[config.mk]
export PLATFORM = asap7
export DESIGN_NAME = slot_bank
export DESIGN_NICKNAME = d
export VERILOG_FILES = /design/src/rtl/slot_bank.sv
export SDC_FILE = /design/constraint.sdc
export NUM_CORES = 1
export LEC_CHECK = 0
export ABC_AREA = 1
export BUFFER_PORTS_ARGS = -buffer_cell BUFx2_ASAP7_75t_R
export CAP_MARGIN = 10
export CORE_MARGIN = 1.5
export CORE_UTILIZATION = 56
export CORNER = WC
export CTS_CLUSTER_DIAMETER = 5
export DETAILED_ROUTE_END_ITERATION = 6
export GPL_TIMING_DRIVEN = 0
export PLACE_DENSITY_LB_ADDON = 0.05
export SLEW_MARGIN = 20
export SYNTH_ARGS = -nofsm -noshare
export SYNTH_HDL_FRONTEND = slang
export SYNTH_SLANG_ARGS = --single-unit
[constraint.sdc]
# times in ps, capacitances in fF
create_clock -name clk -period 960 [get_ports clk]
set_input_delay 144 -clock clk [delete_from_list [all_inputs] [get_ports clk]]
set_output_delay 144 -clock clk [all_outputs]
set_load 5 [all_outputs]
[src/rtl/slot_bank.sv]
// rtl/slot_bank.sv - credit bank for the slot machine: bet entry, spin debit, reel match and saturating payout
module slot_bank #(
  parameter int BAL_W      = 27,
  parameter int NUM_REELS  = 4,
  parameter int SYM_W      = 5,
  parameter int INIT_BAL   = 1000,
  parameter int MAX_BET    = 500,
  parameter int JACKPOT_SH = 4
) (
  input  logic                       clk,
  input  logic                       rst,
  input  logic                       b1,
  input  logic                       b10,
  input  logic                       b50,
  input  logic                       b100,
  input  logic                       spin,
  input  logic [NUM_REELS*SYM_W-1:0] reels,
  input  logic                       reels_valid,
  output logic [BAL_W-1:0]           balance,
  output logic [BAL_W-1:0]           bet,
  output logic [BAL_W-1:0]           last_payout,
  output logic                       busy,
  output logic                       win,
  output logic                       bet_reject
);

  localparam int W1  = BAL_W + 1;
  localparam int PW  = BAL_W + JACKPOT_SH;
  localparam int PW1 = PW + 1;

  typedef enum logic [1:0] {S_IDLE, S_SPIN, S_EVAL, S_PAY} state_t;

  state_t                       r_state;
  logic [4:0]                   r_btn_q;
  logic [BAL_W-1:0]             r_balance;
  logic [BAL_W-1:0]             r_bet;
  logic [BAL_W-1:0]             r_last_payout;
  logic                         r_busy;
  logic                         r_win;
  logic                         r_bet_reject;
  logic [NUM_REELS*SYM_W-1:0]   r_reels;
  logic [PW-1:0]                r_payout;

  logic [4:0]       w_btn;
  logic [4:0]       w_rise;
  logic [7:0]       w_inc;
  logic [W1-1:0]    w_new_bet;
  logic             w_bet_ok;
  logic [7:0]       w_matches;
  logic [PW-1:0]    w_payout;
  logic [PW1-1:0]   w_sum;
  logic [BAL_W-1:0] w_max;

  assign w_btn  = {spin, b100, b50, b10, b1};
  assign w_rise = w_btn & ~r_btn_q;
  assign w_max  = {BAL_W{1'b1}};

  assign w_inc = (w_rise[0] ? 8'd1  : 8'd0) + (w_rise[1] ? 8'd10  : 8'd0)
               + (w_rise[2] ? 8'd50 : 8'd0) + (w_rise[3] ? 8'd100 : 8'd0);

  assign w_new_bet = {1'b0, r_bet} + W1'(w_inc);
  assign w_bet_ok  = (w_inc != 8'd0) && (w_new_bet <= W1'(MAX_BET))
                   && (w_new_bet <= {1'b0, r_balance});

  // Count of reels agreeing with reel 0 (reel 0 always counts itself)
  always_comb begin
    w_matches = 8'd0;
    for (int k = 0; k < NUM_REELS; k++) begin
      if (r_reels[k*SYM_W +: SYM_W] == r_reels[0 +: SYM_W]) begin
        w_matches = w_matches + 8'd1;
      end
    end
  end

  always_comb begin
    w_payout = '0;
    if (w_matches == 8'(NUM_REELS)) begin
      w_payout = PW'(r_bet) << JACKPOT_SH;
    end else if (w_matches == 8'(NUM_REELS - 1)) begin
      w_payout = PW'(r_bet) << 1;
    end
  end

  assign w_sum = PW1'(r_balance) + PW1'(r_payout);

  always_ff @(posedge clk) begin
    if (rst) begin
      r_state       <= S_IDLE;
      r_btn_q       <= '0;
      r_balance     <= BAL_W'(INIT_BAL);
      r_bet         <= '0;
      r_last_payout <= '0;
      r_busy        <= 1'b0;
      r_win         <= 1'b0;
      r_bet_reject  <= 1'b0;
      r_reels       <= '0;
      r_payout      <= '0;
    end else begin
      r_btn_q      <= w_btn;
      r_win        <= 1'b0;
      r_bet_reject <= 1'b0;
      case (r_state)
        S_IDLE: begin
          // A spin takes priority; any simultaneous bet increment is dropped
          if (w_rise[4] && (r_bet != '0)) begin
            r_balance <= r_balance - r_bet;
            r_busy    <= 1'b1;
            r_state   <= S_SPIN;
          end else if (w_inc != 8'd0) begin
            if (w_bet_ok) begin
              r_bet <= w_new_bet[BAL_W-1:0];
            end else begin
              r_bet_reject <= 1'b1;
            end
          end
        end
        S_SPIN: begin
          if (reels_valid) begin
            r_reels <= reels;
            r_state <= S_EVAL;
          end
        end
        S_EVAL: begin
          r_payout <= w_payout;
          r_state  <= S_PAY;
        end
        S_PAY: begin
          r_balance     <= (w_sum > PW1'(w_max)) ? w_max : w_sum[BAL_W-1:0];
          r_last_payout <= (r_payout > PW'(w_max)) ? w_max : r_payout[BAL_W-1:0];
          r_win         <= (r_payout != '0);
          r_bet         <= '0;
          r_busy        <= 1'b0;
          r_state       <= S_IDLE;
        end
        default: r_state <= S_IDLE;
      endcase
    end
  end

  assign balance     = r_balance;
  assign bet         = r_bet;
  assign last_payout = r_last_payout;
  assign busy        = r_busy;
  assign win         = r_win;
  assign bet_reject  = r_bet_reject;

endmodule

==> results_dict.tcl, run 1 <==
set metrics [dict create \
    outcome "finished, final reports clean" \
    avgViaCountPerCell 7.67 \
    arrival_ps 1045 \
    synth_top_cell_area_share 0.214 \
    place_congestion 0.644 \
    end_kind "register" \
    synth_ff_type "DFFHQNx1" \
    crit_top_cell "NAND2x1" \
    comb_power_share 0.660 \
    cts_num_sinks 141 \
    synth_comb_area_leader "simple AND/OR/NAND/NOR gates" \
    synth_seq_cells 141 \
    grt_pass1_vias 13439 \
    drtIter0Drc 326 \
    ys_warn_count 1 \
    root_buffer "BUFx4" \
    regArea_um2 41.1 \
    initial_core_util 0.567 \
    clkTransAtPathRegs_ps 25 \
    core.rowCount 68 \
    cp-start-kind "register" \
    holdCritPathClass "in2reg" \
    cp.depth 24 \
    synth_nets 1720 \
    rsz0062_at_grt "yes" \
    h-tree-depth 4 \
    power_density_nw_per_um2 4870 \
    syn_inst 1685 \
    grt_pass1_wl_mm 7.44 \
    drc 0 \
    syn_area_um2 192 \
    syn_to_final_growth_pct 12.0 \
    nFillCells 1990 \
    maxSlewHeadroom 0.238 \
    crit_start "r_btn_q[2]$_SDFF_PP0_" \
    period_needed_ps 941 \
    die_y_um 21.5 \
    core_area_um2 339 \
    synth_xor_area_frac 0.0960 \
    cts_tree "done" \
    tightest_slew_ps 244 \
    cts_made_buffers 17 \
    totalWireLength_mm 5.06 \
    setup_slack_ps 19.4 \
    max_stage_delay_ps 92 \
    path_buf_inv 4 \
    drv_slew 0 \
    num_io_pins 112 \
    clock_latency_ps 130 \
    synth.largest_area_cell "DFFHQNx1" \
    fin_util 0.635 \
    synth_compound_area_frac 0.278 \
    dp_slack_ps -168 \
    fin_nets 1900 \
    hpwl_mm 4.13 \
    synth-simple-area-share 0.297 \
    die_x_um 21.5 \
    wl_per_cell_um 2.51 \
    holdPathStages 2 \
    ctsLongestPathBuffers 2 \
    regToRegStartpoint "r_btn_q[2]$_SDFF_PP0_" \
    yosysSeqAreaShare 0.214 \
    grt_overflow 0 \
    switchingPower_mw 0.473 \
    p_leak_nw 2960 \
    via_count 15452 \
    dieArea_um2 463 \
    hold_viol 0 \
    postRouteAntennaNets 0 \
    synthAdderAreaFrac 0.0129 \
    crit_path_max_fanout 5 \
    hold_buffers 0 \
    timing.final.crit_share 0.980 \
    n_antenna_cell 0 \
    path_delay_family "simple AND/OR/NAND/NOR gates" \
    drive_above_1_share 0.363 \
    maxCapViolations 0 \
    grt_max_degree 17 \
    multi_input_area_um2 132 \
    ys_types 41 \
    final-setup-viol-count 0 \
    avgSynthCellArea_um2 0.114 \
    ff2ff_path_depth 24 \
    pwr-share-seq 0.190 \
    drt_pass1_iterations 4 \
    p_int_mw 0.572 \
    fin_skew_ps 8.52 \
    port_buffers 110 \
    timing_worst_setup_path_type "reg2reg" \
    p_total_mw 1.05 \
    setup_tns_ps 0 \
    synthArstFlopShare 0 \
    track_usage 0.130 \
    synth_area_leaders "DFFHQNx1 21%, AO21x1 7.0%, NOR2x1 7.0%" \
    finish.instance_area_um2 215 \
    crit_slowest_cell "DFFHQNx1" \
    hold_path.startpoint "b1" \
    power.share.clock 0.151 \
    crit_chain "NAND2x2, NOR2x1, INVx1, NAND2x1, FAx1, BUFx3, AND2x2, AOI21x1, AOI21x1, NAND3x2, AOI211x1, BUFx3, AOI21x1, OAI21x1, NAND2x1, NOR3x1, NAND2x1, NOR2x1, NAND2x2, OAI21x1, NAND2x1, OAI21x1, BUFx12, NOR3x2" \
    dpl-instance-area_um2 204 \
    ir_drop_v 0.00201 \
    netSwitchingFraction 0.451 \
    required_ps 1064 \
    max_freq_mhz 1060 \
]
[worst paths after layout]
check,end,slack [ps]
max,bet[9]$_SDFFE_PP0P_,19
min reg2reg,last_payout[21]$_SDFFE_PP0P_,78
min,r_btn_q[0]$_SDFF_PP0_,47
max reg2reg,bet[9]$_SDFFE_PP0P_,19
[flip-flops by register name, summed over array words and instances (netlist names)]
register	flops
r_state	2
r_payout	30
last_payout	27
busy	1
r_btn_q	5
balance	27
bet	27
r_reels	20
bet_reject	1
win	1
[cell usage in the layout, fill, tap and decap left out, drive strengths merged, types with 2 or more instances in the layout]
cell and count:
AND3 54, OA21 41, AOI21 101, NAND2 120, NAND3 42, FA 7
AND2 127, OR3 13, OA211 33, OR4 3, MAJ 8, NOR3 24
AOI211 2, AND5 8, AO21 153, XOR2 82, XNOR2 33, OAI22 13
NOR2 156, AO32 7, OA22 2, AOI22 5, AO22 8, INV 246
AND4 11, DFFHQN 141, OR2 4, BUF 305, OAI21 96, OR5 4
CKINVDC 2, AO221 26
[metal layers]
layer  track usage  up-vias  wire, um
M7               0        -         0
M6               0        0        11
M5          0.0256        8       125
M4          0.0388      134       555
M3           0.266     1003      2450
M2           0.299     8443      1920
M1               -     5864         -
[cell usage after synthesis (8+ instances only)]
library cell	number
NOR3x1	14
AO21x1	153
OA21x2	41
XNOR2x2	33
OAI21x1	96
AND5x1	8
MAJx2	8
BUFx2	118
AOI21x1	101
NOR2x1	153
DFFHQNx1	141
AO221x1	26
NOR3x2	10
OR3x1	13
AND3x1	54
AND2x2	123
OA211x2	33
OAI22x1	13
NAND3x1	41
AO22x1	8
AND4x1	11
NAND2x1	114
INVx1	231
XOR2x2	81
INVx2	8
[cells by family (layout without fill, tap and decap cells)]
kind of cell             count (synthesis)  count (layout)
flip-flops                             141             141
AND/OR/NAND/NOR                        566             566
adder cells (fa/ha/maj)                 15              15
XOR/XNOR                               115             115
AO/OA/AOI/OAI                          488             488
buffers and inverters                  360             553
[power by group through the flow]
stage / logic (mW) / clock network, mW / registers [mW]
floorplan: 0.581 / 0 / 0.200
global placement: 0.666 / 0 / 0.203
detailed placement: 0.670 / 0 / 0.204
CTS: 0.678 / 0.159 / 0.199
global route: 0.716 / 0.164 / 0.200
finish: 0.692 / 0.158 / 0.199
[per-stage QoR]
stage	cells	hold WS, ps
6_report	2014	47.3
5_1_grt	2014	36.7
4_1_cts	1982	40.8
3_5_place_dp	1931	79.0
3_3_place_gp	1931	77.5
2_1_floorplan	1685	74.7
[what timing repair did]
| item | CTS | global route |
|---|---|---|
| gates cloned | 1 | 0 |
| resized for setup | 3 | 10 |
| setup buffers | 18 | 32 |
| pin swaps | 11 | 36 |
| endpoints found under the setup margin | 25 | 35 |
[layout make-up]
class / count / share of cell area
Tap cell: 136 / 0.0184
Sequential cell: 141 / 0.191
Clock inverter: 9 / 0.00670
Timing Repair Buffer: 161 / 0.0561
Clock buffer: 23 / 0.0236
Multi-Input combinational cell: 1184 / 0.613
Buffer: 121 / 0.0421
Inverter: 239 / 0.0495
No activity file was read; power rests on OpenSTA's default activity.
==> run 2: changes to the inputs <==
==> constraint.sdc (replaced) <==
# times in ps, capacitances in fF
create_clock -name clk -period 960 [get_ports clk]
set_input_delay 192 -clock clk [delete_from_list [all_inputs] [get_ports clk]]
set_output_delay 192 -clock clk [all_outputs]
set_load 5 [all_outputs]
==> run 2 against run 1 <==
  * Cell area down 0.41%
  * Global-route usage is 0.12 points lower
  * Clock skew rose by 0.86 ps
  * Hold slack better by 33 ps
  * Clock-buffer cell count is the same
  * Critical path depth up 3
  * First-iteration DRC count is 10% lower
  * Flip-flop and latch count unchanged
  * Total power is 0.63% lower
  * Largest power group unchanged
  * Highest routed layer is now M5
==> results_dict.tcl, run 2 (synthesis gave the netlist of run 1 again) <==
set metrics [dict create \
    max_stage_delay_ps 61 \
    fin_nets 1887 \
    max_freq_mhz 1080 \
    most-common-layout-cells "256 x BUFx2, 228 x INVx1, 153 x NOR2x1, 153 x AO21x1, 141 x DFFHQNx1" \
    core_area_um2 339 \
    ctsLongestPathBuffers 2 \
    core.rowCount 68 \
    finish.instance_area_um2 214 \
    whs_ps 80.0 \
    hold_viol 0 \
    path_buf_inv 6 \
    timing_worst_setup_path_type "in2reg" \
    num_io_pins 112 \
    regArea_um2 41.1 \
    grt_overflow 0 \
    path_delay_family "simple AND/OR/NAND/NOR gates" \
    clkTransAtPathRegs_ps 25 \
    cts_tree "done" \
    grt_pass1_wl_mm 7.40 \
    dpl-instance-area_um2 204 \
    setup_tns_ps 0 \
    final-setup-viol-count 0 \
    arrival_ps 1022 \
    drt_pass1_iterations 4 \
    crit_path_max_fanout 5 \
    timing.final.crit_share 0.967 \
    root_buffer "BUFx4" \
    syn_to_final_growth_pct 11.5 \
    grt_pass1_vias 13434 \
    regMostFlops "r_payout" \
    cts_num_sinks 141 \
    wl_m2_mm 1.91 \
    tightest_slew_ps 234 \
    drv_slew 0 \
    h-tree-depth 4 \
    setup_slack_ps 31.7 \
    initial_core_util 0.567 \
    maxCapViolations 0 \
    m4_length_um 545 \
    p_leak_nw 2940 \
    nFillCells 1969 \
    crit_top_cell "NOR2x1" \
    drive_above_1_share 0.357 \
    ir_drop_v 0.00201 \
    dieArea_um2 463 \
    wl_per_cell_um 2.49 \
    power_density_nw_per_um2 4860 \
    holdCritPathClass "reg2reg" \
    port_buffers 110 \
    die_y_um 21.5 \
    end_kind "register" \
    n_antenna_cell 0 \
    wl_m3_mm 2.39 \
    drtIter0Drc 293 \
    drc 0 \
    dp_slack_ps -213 \
    period_needed_ps 928 \
    grt_max_degree 17 \
    cts_made_buffers 17 \
    largest_reg_flops 30 \
    die_x_um 21.5 \
    final_common_cell "BUFx2" \
    hpwl_mm 4.12 \
    avgViaCountPerCell 7.56 \
    via_count 15129 \
    place_congestion 0.643 \
    hold_buffers 0 \
    track_usage 0.129 \
    fin_util 0.632 \
    totalWireLength_mm 4.98 \
    clock_latency_ps 129 \
    postRouteAntennaNets 0 \
    outcome "finished, final reports clean" \
    fin_skew_ps 9.38 \
    multi_input_area_um2 132 \
    crit_slowest_cell "BUFx12" \
    maxSlewHeadroom 0.270 \
    cp-start-kind "primary input" \
    required_ps 1053 \
]
## run 2: cell types whose count changed in the layout (fill, tap and decap cells not counted), sizes merged
cell	delta
BUF	-13
CKINVDC	+1
INV	-1
## run 2: power by group
group | switching, mW | internal (mW) | total [mW]
sequential | 0.0177 | 0.180 | 0.199
combinational | 0.388 | 0.295 | 0.686
clock | 0.0641 | 0.0924 | 0.157
total | 0.470 | 0.568 | 1.04
## run 2: metrics by stage
stage | std cells | total power [mW]
6_report | 2001 | 1.04
5_1_grt | 2001 | 1.07
4_1_cts | 1978 | 1.03
3_5_place_dp | 1931 | 0.874
3_3_place_gp | 1931 | 0.869
2_1_floorplan | 1685 | 0.781
## run 2: path summary, 6_finish.rpt
path	slack (ps)	endpoint	from	depth (start not counted)
max	32	bet[22]$_SDFFE_PP0P_	b50	27
min	80	last_payout[21]$_SDFFE_PP0P_	last_payout[21]$_SDFFE_PP0P_	1
max reg2reg	35	bet[22]$_SDFFE_PP0P_	r_btn_q[1]$_SDFF_PP0_	26
min reg2reg	80	last_payout[21]$_SDFFE_PP0P_	last_payout[21]$_SDFFE_PP0P_	1
## run 2: repair_timing
| action | 4_1_cts | 5_1_grt |
|---|---|---|
| endpoints found under the setup margin | 25 | 35 |
| pin swaps | 11 | 26 |
| resized for setup | 5 | 5 |
| cloned | 1 | 0 |
| setup buffers | 14 | 23 |
## run 2: cell type report
class	instances	area share
multi-input cells	1184	0.615
plain buffers	121	0.0422
inverters	239	0.0495
repair buffers	148	0.0519
clock buffers	23	0.0235
well taps	136	0.0185
clock inverters	9	0.00768
flip-flops and latches	141	0.192
## run 2: layer usage
metal / GRT usage / up-vias / share of wire
M7: 0 / - / 0
M6: 0 / 0 / 0
M5: 0.0292 / 0 / 0.027
M4: 0.0382 / 131 / 0.11
M3: 0.260 / 953 / 0.48
M2: 0.298 / 8207 / 0.38
M1: - / 5838 / -
==> run 3: changes to the inputs <==
--- a/config.mk
+++ b/config.mk
@@ -9,7 +9,7 @@
 export BUFFER_PORTS_ARGS = -buffer_cell BUFx2_ASAP7_75t_R
 export CAP_MARGIN = 10
 export CORE_MARGIN = 1.5
-export CORE_UTILIZATION = 56
+export CORE_UTILIZATION = 30
 export CORNER = WC
 export CTS_CLUSTER_DIAMETER = 5
 export DETAILED_ROUTE_END_ITERATION = 6
==> run 3 against run 2 <==
  * The flow now finishes with violations (setup timing)
  * Global-route usage decreased by 3.6 points
  * Hold slack improved by 0.93 ps
  * Sequential share of layout area decreased by 0.50 points
  * Sequential power about the same
  * Worst setup slack got worse by 46 ps
  * Via count increased by 0.51%
==> results_dict.tcl, run 3 (synthesis gave the netlist of run 1 again) <==
set metrics [dict create \
    final_common_cell "BUFx2" \
    fin_nets 1895 \
    h-tree-depth 4 \
    ir_drop_v 0.00210 \
    cts_num_sinks 141 \
    largest_reg_flops 30 \
    postRouteAntennaNets 0 \
    track_usage 0.0928 \
    max_freq_mhz 1030 \
    clkTransAtPathRegs_ps 21 \
    hold_viol 0 \
    clock_latency_ps 127 \
    dieArea_um2 802 \
    gr-usage-m4 0.0229 \
    period_needed_ps 974 \
    cts_tree "done" \
    end_kind "register" \
    tightest_slew_ps 195 \
    arrival_ps 1055 \
    most-common-layout-cells "256 x BUFx2, 225 x INVx1, 153 x AO21x1, 151 x NOR2x1, 141 x DFFHQNx1" \
    maxSlewHeadroom 0.389 \
    maxCapViolations 0 \
    avgViaCountPerCell 7.22 \
    core.rowCount 93 \
    die_x_um 28.3 \
    hold_buffers 0 \
    rsz0062_at_grt "yes" \
    p_total_mw 1.09 \
    required_ps 1041 \
    fin_util 0.347 \
    grtUsagem2 0.225 \
    timing_worst_setup_path_type "in2reg" \
    power_density_nw_per_um2 4970 \
    regMostFlops "r_payout" \
    port_buffers 110 \
    grt_pass1_vias 13668 \
    totalWireLength_mm 6.19 \
    grt_use_m3 0.188 \
    nFillCells 3207 \
    ctsLongestPathBuffers 2 \
    crit_path_max_fanout 5 \
    busiest_layer "M2" \
    syn_to_final_growth_pct 14.5 \
    drive_above_1_share 0.364 \
    cp-start-kind "primary input" \
    n_antenna_cell 0 \
    via_count 15206 \
    outcome "complete, but fails checks" \
    root_buffer "BUFx8" \
    timing.final.crit_share 1.01 \
    holdCritPathClass "reg2reg" \
    grt_pass1_wl_mm 8.80 \
    dpl-instance-area_um2 207 \
    initial_core_util 0.303 \
    final_cells 2106 \
    setup_slack_ps -13.9 \
    finish.instance_area_um2 220 \
    grt_overflow 0 \
    place_congestion 0.585 \
    drt_pass1_iterations 4 \
    hpwl_mm 5.11 \
    wl_per_cell_um 2.94 \
    core_area_um2 635 \
    violations "setup timing" \
    p_leak_nw 3020 \
    fin_skew_ps 20.8 \
    num_io_pins 112 \
    drc 0 \
    final-setup-viol-count 8 \
    dp.cells 2028 \
    cts_made_buffers 17 \
    die_y_um 28.3 \
    drv_slew 0 \
    grt_max_degree 17 \
    drtIter0Drc 288 \
]
## run 3: changes by cell type in the layout (fill, tap and decap cells not counted), sizes merged
cell,previous run,this run
INV,245,246
BUF,292,299
## run 3: area by class of cell
cell class / count / area (um2) / area share
Clock buffer: 22 / 6.44 / 0.0293
Sequential cell: 141 / 41.1 / 0.187
Multi-Input combinational cell: 1184 / 132 / 0.601
Timing Repair Buffer: 157 / 12.2 / 0.0553
Tap cell: 233 / 6.79 / 0.0309
Inverter: 239 / 10.7 / 0.0484
Buffer: 120 / 8.98 / 0.0408
Clock inverter: 10 / 1.74 / 0.00788
## run 3: power by group
| group | internal (mW) | leakage [nW] | switching [mW] |
|---|---|---|---|
| Clock | 0.119 | 159 | 0.0746 |
| Combinational | 0.298 | 2490 | 0.401 |
| Sequential | 0.181 | 370 | 0.0183 |
| Total | 0.598 | 3020 | 0.493 |
## run 3: final timing paths
kind              cells after the start                            to  slack, ps                         start
setup / recovery                     25          bet[22]$_SDFFE_PP0P_        -14                           b50
hold / removal                        1  last_payout[21]$_SDFFE_PP0P_         81  last_payout[21]$_SDFFE_PP0P_
setup reg to reg                     24          bet[22]$_SDFFE_PP0P_         -5         r_btn_q[2]$_SDFF_PP0_
hold reg to reg                       1  last_payout[21]$_SDFFE_PP0P_         81  last_payout[21]$_SDFFE_PP0P_
## run 3: stage by stage
step	setup TNS, ps	setup slack, ps	hold WS [ps]
6_report	-71.4	-13.9	81.0
5_1_grt	-673	-43.9	83.4
4_1_cts	-28.6	-4.51	82.7
3_5_place_dp	-5644	-267	82.3
3_3_place_gp	-5534	-261	81.6
2_1_floorplan	-1406	-83.3	74.7
## run 3: repair_timing
item                                    CTS  global route
pin swaps                                28            30
cloned                                    1             0
endpoints found under the setup margin   35            36
setup buffers                            34            10
gates resized for setup                   8            13
## run 3: metal layers
metal,wire length (um),up-vias
M7,0,-
M6,0,0
M5,85,0
M1,-,5853
M3,3010,598
M2,2790,8647
M4,307,108
## run 3: worst max-delay path, cell delays in order
cell and delay (ps):
BUFx2 30, NAND2x2 23, NOR2x1 25, INVx1 17, NAND2x1 30, FAx1 31, BUFx3 45, AND2x4 34
AOI21x1 21, AOI21x1 40, NAND3x2 56, AOI211x1 64, BUFx2 54, AOI21x1 28, OAI21x1 23, NAND2x1 23
NOR3x1 31, NAND2x1 36, NOR2x1 37, NAND2x2 25, OAI21x1 20, NAND2x1 31, OAI21x1 38, BUFx12 66
NOR3x2 18
